`config.mk`:
```
export PLATFORM = ihp-sg13g2
export DESIGN_NAME = alu_result_buffer
export DESIGN_NICKNAME = d
export VERILOG_FILES = /design/src/rtl/alu_result_buffer.sv
export SDC_FILE = /design/constraint.sdc
export NUM_CORES = 1
export LEC_CHECK = 0
export ABC_AREA = 0
export BUFFER_PORTS_ARGS = -buffer_cell sg13g2_buf_2
export CORE_MARGIN = 24
export CORE_UTILIZATION = 50
export DETAILED_ROUTE_END_ITERATION = 8
export HOLD_SLACK_MARGIN = 0.08
export PLACE_DENSITY = 0.72
export SETUP_SLACK_MARGIN = 0.02
export SLEW_MARGIN = 5
export SYNTH_ARGS = -nofsm -noshare
export SYNTH_HDL_FRONTEND = slang
export SYNTH_SLANG_ARGS = --single-unit
```
`constraint.sdc`:
```
create_clock -name clk -period 1.8 [get_ports clk]
set_input_delay 0.18 -clock clk [delete_from_list [all_inputs] [get_ports clk]]
set_output_delay 0.18 -clock clk [all_outputs]
set_load 0.01 [all_outputs]
```
`src/rtl/alu_result_buffer.sv`:
```
// FWFT result buffer behind the ALU: stores {op,result} pairs and hands them to a valid/ready consumer.
// Optional accept/drop statistics are enabled by defining ALU_RESULT_BUFFER_STATS_EN.
module alu_result_buffer #(
  parameter int DEPTH  = 8,
  parameter int DATA_W = 8,
  parameter int OP_W   = 3
) (
  input  logic                     clk,
  input  logic                     reset,
  input  logic                     in_valid,
  input  logic [OP_W-1:0]          in_op,
  input  logic [DATA_W-1:0]        in_result,
  output logic                     in_ready,
  input  logic                     clear,
  output logic                     out_valid,
  input  logic                     out_ready,
  output logic [OP_W-1:0]          out_op,
  output logic [DATA_W-1:0]        out_result,
  output logic                     out_zero,
  output logic [$clog2(DEPTH):0]   count,
  output logic                     overflow,
  output logic [15:0]              total_cnt,
  output logic [15:0]              drop_cnt
);

  localparam int AW = $clog2(DEPTH);

  typedef struct packed {
    logic [OP_W-1:0]   op;
    logic [DATA_W-1:0] result;
  } entry_t;

  entry_t        mem [DEPTH];
  entry_t        head;
  logic [AW:0]   wr_ptr, rd_ptr;
  logic          full, empty;
  logic          push, pop, drop;

  // Extra MSB on each pointer distinguishes full from empty when indices match.
  assign empty = (wr_ptr == rd_ptr);
  assign full  = (wr_ptr[AW] != rd_ptr[AW]) && (wr_ptr[AW-1:0] == rd_ptr[AW-1:0]);
  assign count = wr_ptr - rd_ptr;

  assign push = in_valid && !full && !clear;
  assign drop = in_valid &&  full && !clear;
  assign pop  = out_ready && !empty && !clear;

  assign in_ready  = !full;
  assign out_valid = !empty;

  assign head       = mem[rd_ptr[AW-1:0]];
  assign out_op     = head.op;
  assign out_result = head.result;
  assign out_zero   = out_valid && (head.result == '0);

  // Storage is intentionally unreset; only pointers and flags carry state that matters.
  always_ff @(posedge clk) begin
    if (push) mem[wr_ptr[AW-1:0]] <= '{op: in_op, result: in_result};
  end

  always_ff @(posedge clk or negedge reset) begin
    if (!reset) begin
      wr_ptr   <= '0;
      rd_ptr   <= '0;
      overflow <= 1'b0;
    end else if (clear) begin
      wr_ptr   <= '0;
      rd_ptr   <= '0;
      overflow <= 1'b0;
    end else begin
      if (push) wr_ptr <= wr_ptr + 1'b1;
      if (pop)  rd_ptr <= rd_ptr + 1'b1;
      if (drop) overflow <= 1'b1;
    end
  end

`ifdef ALU_RESULT_BUFFER_STATS_EN
  always_ff @(posedge clk or negedge reset) begin
    if (!reset) begin
      total_cnt <= '0;
      drop_cnt  <= '0;
    end else if (clear) begin
      total_cnt <= '0;
      drop_cnt  <= '0;
    end else begin
      if (push && total_cnt != 16'hFFFF) total_cnt <= total_cnt + 16'd1;
      if (drop && drop_cnt  != 16'hFFFF) drop_cnt  <= drop_cnt  + 16'd1;
    end
  end
`else
  assign total_cnt = 16'd0;
  assign drop_cnt  = 16'd0;
`endif

endmodule
```
==> impl_metrics.json, run 1 <==
{
  "fin_tns_setup_ns": 0,
  "peakVddDrop_mv": 4.51,
  "rsz0062_at_grt": "true",
  "ys_seq_elements": 97,
  "switching_share": 0.187,
  "root_buffer": "buf_4",
  "place_hpwl_um": 11600,
  "wl_um": 15200,
  "vias_per_cell": 5.53,
  "combPwrFrac": 0.170,
  "drv_fanout": 1,
  "worst_pin_slew_ns": 0.371,
  "slew-limit-headroom": 0.852,
  "syn_inst": 350,
  "endpoint_kind": "output port",
  "cp_max_fo": 8,
  "intPower_mw": 4.61,
  "grt_antenna_before_repair": 0,
  "period_share": 0.922,
  "period_needed_ns": 1.66,
  "place_congestion": 0.559,
  "clock-sinks": 97,
  "p_clk_frac": 0.221,
  "ant_nets": 0,
  "grt_max_degree": 17,
  "status": "complete, but fails checks",
  "clock_latency_ns": 0.34,
  "first_iter_violations": 117,
  "leakagePower_nw": 486,
  "fillers": 806,
  "cts_buffers": 17,
  "io_pins": 67,
  "syn_area_sq_um": 8790,
  "drc": 0,
  "ys_dominant_reg_cell": "dfrbpq_1",
  "r2r_setup_slack_ns": 0.15,
  "vias": 2857,
  "yosysSeqAreaShare": 0.541,
  "grt_pass1_wl_um": 23200,
  "ff_latch_area_sq_um": 4760,
  "fin_worst_skew_ns": 0.00327,
  "area_growth_pct": 18.2,
  "wire_per_inst_um": 29.4,
  "synthXorXnorAreaFrac": 0.0248,
  "final_hold_viol_count": 0,
  "fp.dieW_um": 181,
  "worstSetupStartpointType": "flop",
  "criticalPathCategory": "flop to output port",
  "io_buffers": 34,
  "powerDensity_nw_per_um2": 546,
  "syn_avg_cell_area_sq_um": 25.1,
  "overflow": 0,
  "fmax_mhz": 603,
  "p_switching_mw": 1.06,
  "cp.arrival_ns": 1.48,
  "rows": 34,
  "die_y_um": 181,
  "dieArea_sq_um": 32600,
  "multi_input_area_sq_um": 3320,
  "grt_use_total": 0.0639,
  "cts_buffer_depth": 2,
  "taps": 0,
  "clk_pin_slew_worst_paths_ns": 0.04,
  "htreeDepth": 4,
  "power_mw": 5.67,
  "n_antenna_cell": 0,
  "seq_power_share": 0.609,
  "violations": "fanout limit",
  "drtPass1Iterations": 4,
  "synth_compound_area_frac": 0.00413,
  "ys.warnings.count": 1,
  "final_common_cell": "mux2_1",
  "cp.required_ns": 1.62,
  "yosys.area_share.simple": 0.0431,
  "initial_core_util": 0.516,
  "synth_cell_type_count": 30,
  "drive_gt1_frac": 0.153,
  "finalMaxSlewViolations": 0,
  "first_global_vias": 3151,
  "synth_comb_area_leader": "multiplexers",
  "fin_nets": 520,
  "cts_tree": "done",
  "setup_viol": 0,
  "synthMuxAreaShare": 0.302,
  "drv_cap": 0,
  "final_cell_mix": "mux2_1, dfrbpq_1, tiehi",
  "core_area_sq_um": 17000,
  "hold_class": "primary input to flop"
}
state kept, by name, summed over array words and instances (netlist names):
| register | flops |
|---|---|
| rd_ptr | 4 |
| overflow | 1 |
| wr_ptr | 4 |
| mem | 88 |
repair_timing:
item,CTS,global route
hold endpoints to repair,11,24
endpoints found under the setup margin,5,5
hold buffers,5,7
setup buffers,0,7
pin swaps,0,2
gates resized for setup,13,12
gates cloned,0,0
synthesized netlist by cell type (2+ instances only):
library cell | count | area, sq um
a21oi_1 | 3 | 27.2
buf_1 | 47 | 341
buf_16 | 2 | 90.7
buf_2 | 4 | 36.3
buf_4 | 6 | 87.1
buf_8 | 6 | 142
dfrbpq_1 | 97 | 4750
inv_1 | 4 | 21.8
mux2_1 | 100 | 1810
mux4_1 | 22 | 838
nand2_1 | 2 | 14.5
nand2b_1 | 2 | 18.1
nand3_1 | 6 | 54.4
nand4_1 | 5 | 54.4
nor2_1 | 12 | 87.1
nor2b_1 | 3 | 27.2
nor3_1 | 3 | 27.2
xnor2_1 | 10 | 145
xor2_1 | 5 | 72.6
kinds of logic after synthesis:
kind of cell	count (synthesis)
xor+xnor	15
other cells	2
mux	122
buf+inv	70
simple gates	40
compound gates	4
flops	97
critical path, cell delays in order (launching register included):
cell      delay [ns]
dfrbpq_2        0.24
buf_4           0.18
mux4_1          0.25
mux2_1          0.14
nor2b_1         0.10
and3_1          0.14
buf_2           0.09
path summary, 6_finish.rpt:
path / start / end / cells past startpoint
max reg2reg: rd_ptr[2] / mem[4][3] / 7
min: in_result[7] / mem[3][7] / 2
max: rd_ptr[2] / out_zero / 6
max in group asynchronous: reset / wr_ptr[1] / 3
min in group asynchronous: reset / overflow / 2
min reg2reg: overflow / overflow / 2
per-layer routing:
| layer | global-route usage | share of wire | vias up | routed length [um] |
|---|---|---|---|---|
| Metal3 | 0.110 | 0.47 | 28 | 7180 |
| Metal1 | - | - | 1508 | - |
| Metal2 | 0.149 | 0.52 | 1321 | 7920 |
| Metal5 | 0 | 0 | - | 0 |
| Metal4 | 0 | 0.0058 | 0 | 88 |
power groups by stage:
stage | combinational [mW] | sequential [mW] | clock, mW
final | 0.962 | 3.45 | 1.25
after floorplan | 0.688 | 3.44 | 0
after CTS | 0.926 | 3.46 | 1.28
after detailed placement | 0.895 | 3.49 | 0
after global placement | 0.882 | 3.48 | 0
after global routing | 1.06 | 3.48 | 1.36
layout make-up:
class | instances | area share
Clock buffer | 17 | 0.0377
Clock inverter | 15 | 0.00786
Inverter | 5 | 0.00402
Multi-Input combinational cell | 181 | 0.319
Sequential cell | 97 | 0.458
Tie cell | 120 | 0.0838
Timing Repair Buffer | 82 | 0.0893
metrics by stage:
step / instance area, sq um / setup WS [ns] / cells / hold slack (ns) / util
finish: 10400 / 0.141 / 517 / 0.0996 / 0.610
global route: 10400 / 0.0211 / 517 / 0.0948 / 0.610
CTS: 10200 / 0.0313 / 503 / 0.0812 / 0.597
detailed placement: 9540 / 0.169 / 466 / 0.277 / 0.561
global placement: 9540 / 0.176 / 466 / 0.286 / 0.561
floorplan: 9650 / 0.467 / 468 / 0.277 / -
(Power assumes the default switching activity.)
==> inputs of run 2 (changes only) <==
--- a/config.mk
+++ b/config.mk
@@ -5,13 +5,12 @@
 export SDC_FILE = /design/constraint.sdc
 export NUM_CORES = 1
 export LEC_CHECK = 0
-export ABC_AREA = 0
+export ABC_AREA = 1
 export BUFFER_PORTS_ARGS = -buffer_cell sg13g2_buf_2
 export CORE_MARGIN = 24
 export CORE_UTILIZATION = 50
 export DETAILED_ROUTE_END_ITERATION = 8
-export HOLD_SLACK_MARGIN = 0.08
-export PLACE_DENSITY = 0.72
+export PLACE_DENSITY = 0.71
 export SETUP_SLACK_MARGIN = 0.02
 export SLEW_MARGIN = 5
 export SYNTH_ARGS = -nofsm -noshare
==> impl_metrics.json, run 2 <==
{
  "vias_per_cell": 5.55,
  "drive_gt1_frac": 0.167,
  "metal2_usage": 0.194,
  "wl_metal4_um": 634,
  "top_usage_layer": "Metal2",
  "io_pins": 67,
  "cts_buffer_depth": 2,
  "core_area_sq_um": 18900,
  "drv_fanout": 1,
  "final_hold_viol_count": 0,
  "leakagePower_nw": 518,
  "final_cell_mix": "nand2_1, dfrbpq_1, tiehi",
  "path_cells": "inv_2 -> buf_1 -> nor2_1 -> nor2b_1 -> a21oi_1 -> nor2_1 -> a21oi_1 -> xnor2_1 -> buf_2",
  "fmax_mhz": 602,
  "drc": 0,
  "grt_use_metal3": 0.116,
  "area_growth_pct": 18.6,
  "period_needed_ns": 1.66,
  "cp_max_fo": 8,
  "final_common_cell": "nand2_1",
  "grt_pass1_wl_um": 31000,
  "die_y_um": 188,
  "htreeDepth": 4,
  "hold_buffers": 0,
  "critPathBufInv": 3,
  "placed_area_sq_um": 10600,
  "worstSetupStartpointType": "flop",
  "syn_inst": 661,
  "cts_buffers": 17,
  "cp.arrival_ns": 1.48,
  "worst_pin_slew_ns": 0.303,
  "drv_cap": 0,
  "ys_dominant_reg_cell": "dfrbpq_1",
  "rows": 36,
  "setup_viol": 0,
  "yosys.area.top_type": "dfrbpq_1",
  "synth_common_cells": "nand2_1, dfrbpq_1, o21ai_1, nand2_2, buf_1",
  "cts_tree": "done",
  "seq_power_share": 0.538,
  "wl_metal2_um": 10500,
  "cp_top_family": "buffers and inverters",
  "taps": 0,
  "ant_nets": 0,
  "clk_pin_slew_worst_paths_ns": 0.03,
  "first_global_vias": 4665,
  "syn_avg_cell_area_sq_um": 14.7,
  "synth.most_common_cell": "nand2_1",
  "critPathMaxStageDelay_ns": 0.23,
  "peakVddDrop_mv": 10.4,
  "slew-limit-headroom": 0.879,
  "synth.area.top_cells": "dfrbpq_1, nand2_1, o21ai_1, nand2_2, nand4_1",
  "fin_nets": 835,
  "final_area_sq_um": 11600,
  "endpoint_kind": "output port",
  "multi_input_area_sq_um": 3980,
  "dieArea_sq_um": 35200,
  "intPower_mw": 5.04,
  "powerDensity_nw_per_um2": 551,
  "root_buffer": "buf_8",
  "ff_latch_area_sq_um": 4760,
  "hold_class": "primary input to async pin",
  "switching_share": 0.209,
  "combPwrFrac": 0.143,
  "criticalPathCategory": "flop to output port",
  "status": "complete, but fails checks",
  "first_iter_violations": 275,
  "place_hpwl_um": 15400,
  "p_switching_mw": 1.33,
  "grt_max_degree": 17,
  "overflow": 0,
  "vias": 4620,
  "period_share": 0.922,
  "fp.dieW_um": 188,
  "io_buffers": 34,
  "grt_antenna_before_repair": 0,
  "wire_per_inst_um": 23.6,
  "crit_slowest_cell": "dfrbpq_2",
  "dr_wl_metal3_um": 8500,
  "ys_seq_elements": 97,
  "violations": "fanout limit",
  "drtPass1Iterations": 4,
  "clock-sinks": 97,
  "grt_use_total": 0.0757,
  "syn_area_sq_um": 9750,
  "synth_cell_type_count": 25,
  "initial_core_util": 0.515,
  "ys.warnings.count": 1,
  "rsz0062_at_grt": "false",
  "n_antenna_cell": 0,
  "use_metal4": 0.00149,
  "fin_worst_skew_ns": 0.00446,
  "p_clk_frac": 0.319,
  "largest_reg_flops": 88,
  "fillers": 1040,
  "wl_um": 19700,
  "yosysTopAreaCellShare": 0.487,
  "finalMaxSlewViolations": 0,
  "cp.required_ns": 1.62,
  "clock_latency_ns": 0.30,
  "yosysSeqAreaShare": 0.487,
  "fin_tns_setup_ns": 0,
  "place_congestion": 0.553
}
[run 2: changes by cell type in the layout (fill, tap and decap cells not counted), moves of 21 or more]
cell,change
nand2_1,+109
nand4_1,+39
nand2b_1,+25
inv_1,+43
buf_8,-23
buf_1,+28
a21oi_1,+21
nor2_1,+22
mux4_1,-22
o21ai_1,+84
nand2_2,+58
mux2_1,-96
[run 2: layout make-up]
cell class	instances	share of cell area
clock buffers	17	0.0648
clock inverters	15	0.00706
inverters	48	0.0232
multi-input cells	435	0.344
flip-flops and latches	97	0.411
tie cells	120	0.0753
repair buffers	100	0.0742
[run 2: power by group through the flow]
stage / Combinational, mW / Clock (mW) / Sequential (mW)
floorplan: 0.617 / 0 / 3.41
global placement: 0.850 / 0 / 3.44
detailed placement: 0.871 / 0 / 3.45
CTS: 0.885 / 2.06 / 3.43
global route: 1.03 / 2.15 / 3.45
finish: 0.912 / 2.03 / 3.43
[run 2: cells by family after synthesis]
| family | synth area share |
|---|---|
| compound gates | 0.105 |
| xor+xnor | 0.0134 |
| buf+inv | 0.107 |
| flops | 0.487 |
| mux | 0.00186 |
| other cells | 0.00149 |
| simple gates | 0.284 |
[run 2: worst paths after layout]
kind                       slack (ns)         to       from  cells past startpoint
setup / recovery                 0.14   count[3]  rd_ptr[0]                      9
hold / removal                   0.05   overflow      reset                      1
setup reg to reg                 0.29  mem[1][1]  rd_ptr[2]                      7
hold reg to reg                  0.28   overflow   overflow                      2
max in group asynchronous        1.47  wr_ptr[1]      reset                      2
min in group clk                 0.06   overflow      clear                      2
[run 2: per-stage QoR]
stage               instances  power [mW]   util  hold WS [ns]  worst slack [ns]
global placement          799        4.29  0.561         0.275             0.259
detailed placement        799        4.32  0.561         0.278             0.230
finish                    832        6.37  0.610        0.0509             0.140
floorplan                 779        4.03      -         0.265             0.643
global route              832        6.62  0.610        0.0303            0.0226
CTS                       832        6.37  0.607        0.0411            0.0285
[run 2: per-layer routing]
metal	part of all wire	vias up
Metal3	0.43	100
Metal2	0.53	2108
Metal5	0.0017	-
Metal4	0.032	2
Metal1	-	2410
[run 2: worst register-to-register path: stages (launching register included)]
cell and delay [ns]:
dfrbpq_2 0.22, xor2_1 0.22, nor3_2 0.13, nor3_2 0.22, buf_1 0.19, buf_1 0.19
nand4_1 0.14, nand2_1 0.07
[run 2: timing repair]
| item | 4_1_cts | 5_1_grt |
|---|---|---|
| hold endpoints to repair | 0 | 0 |
| pin swaps | 1 | 0 |
| endpoints found under the setup margin | 1 | 2 |
| gates resized for setup | 15 | 14 |
| setup buffers | 1 | 0 |
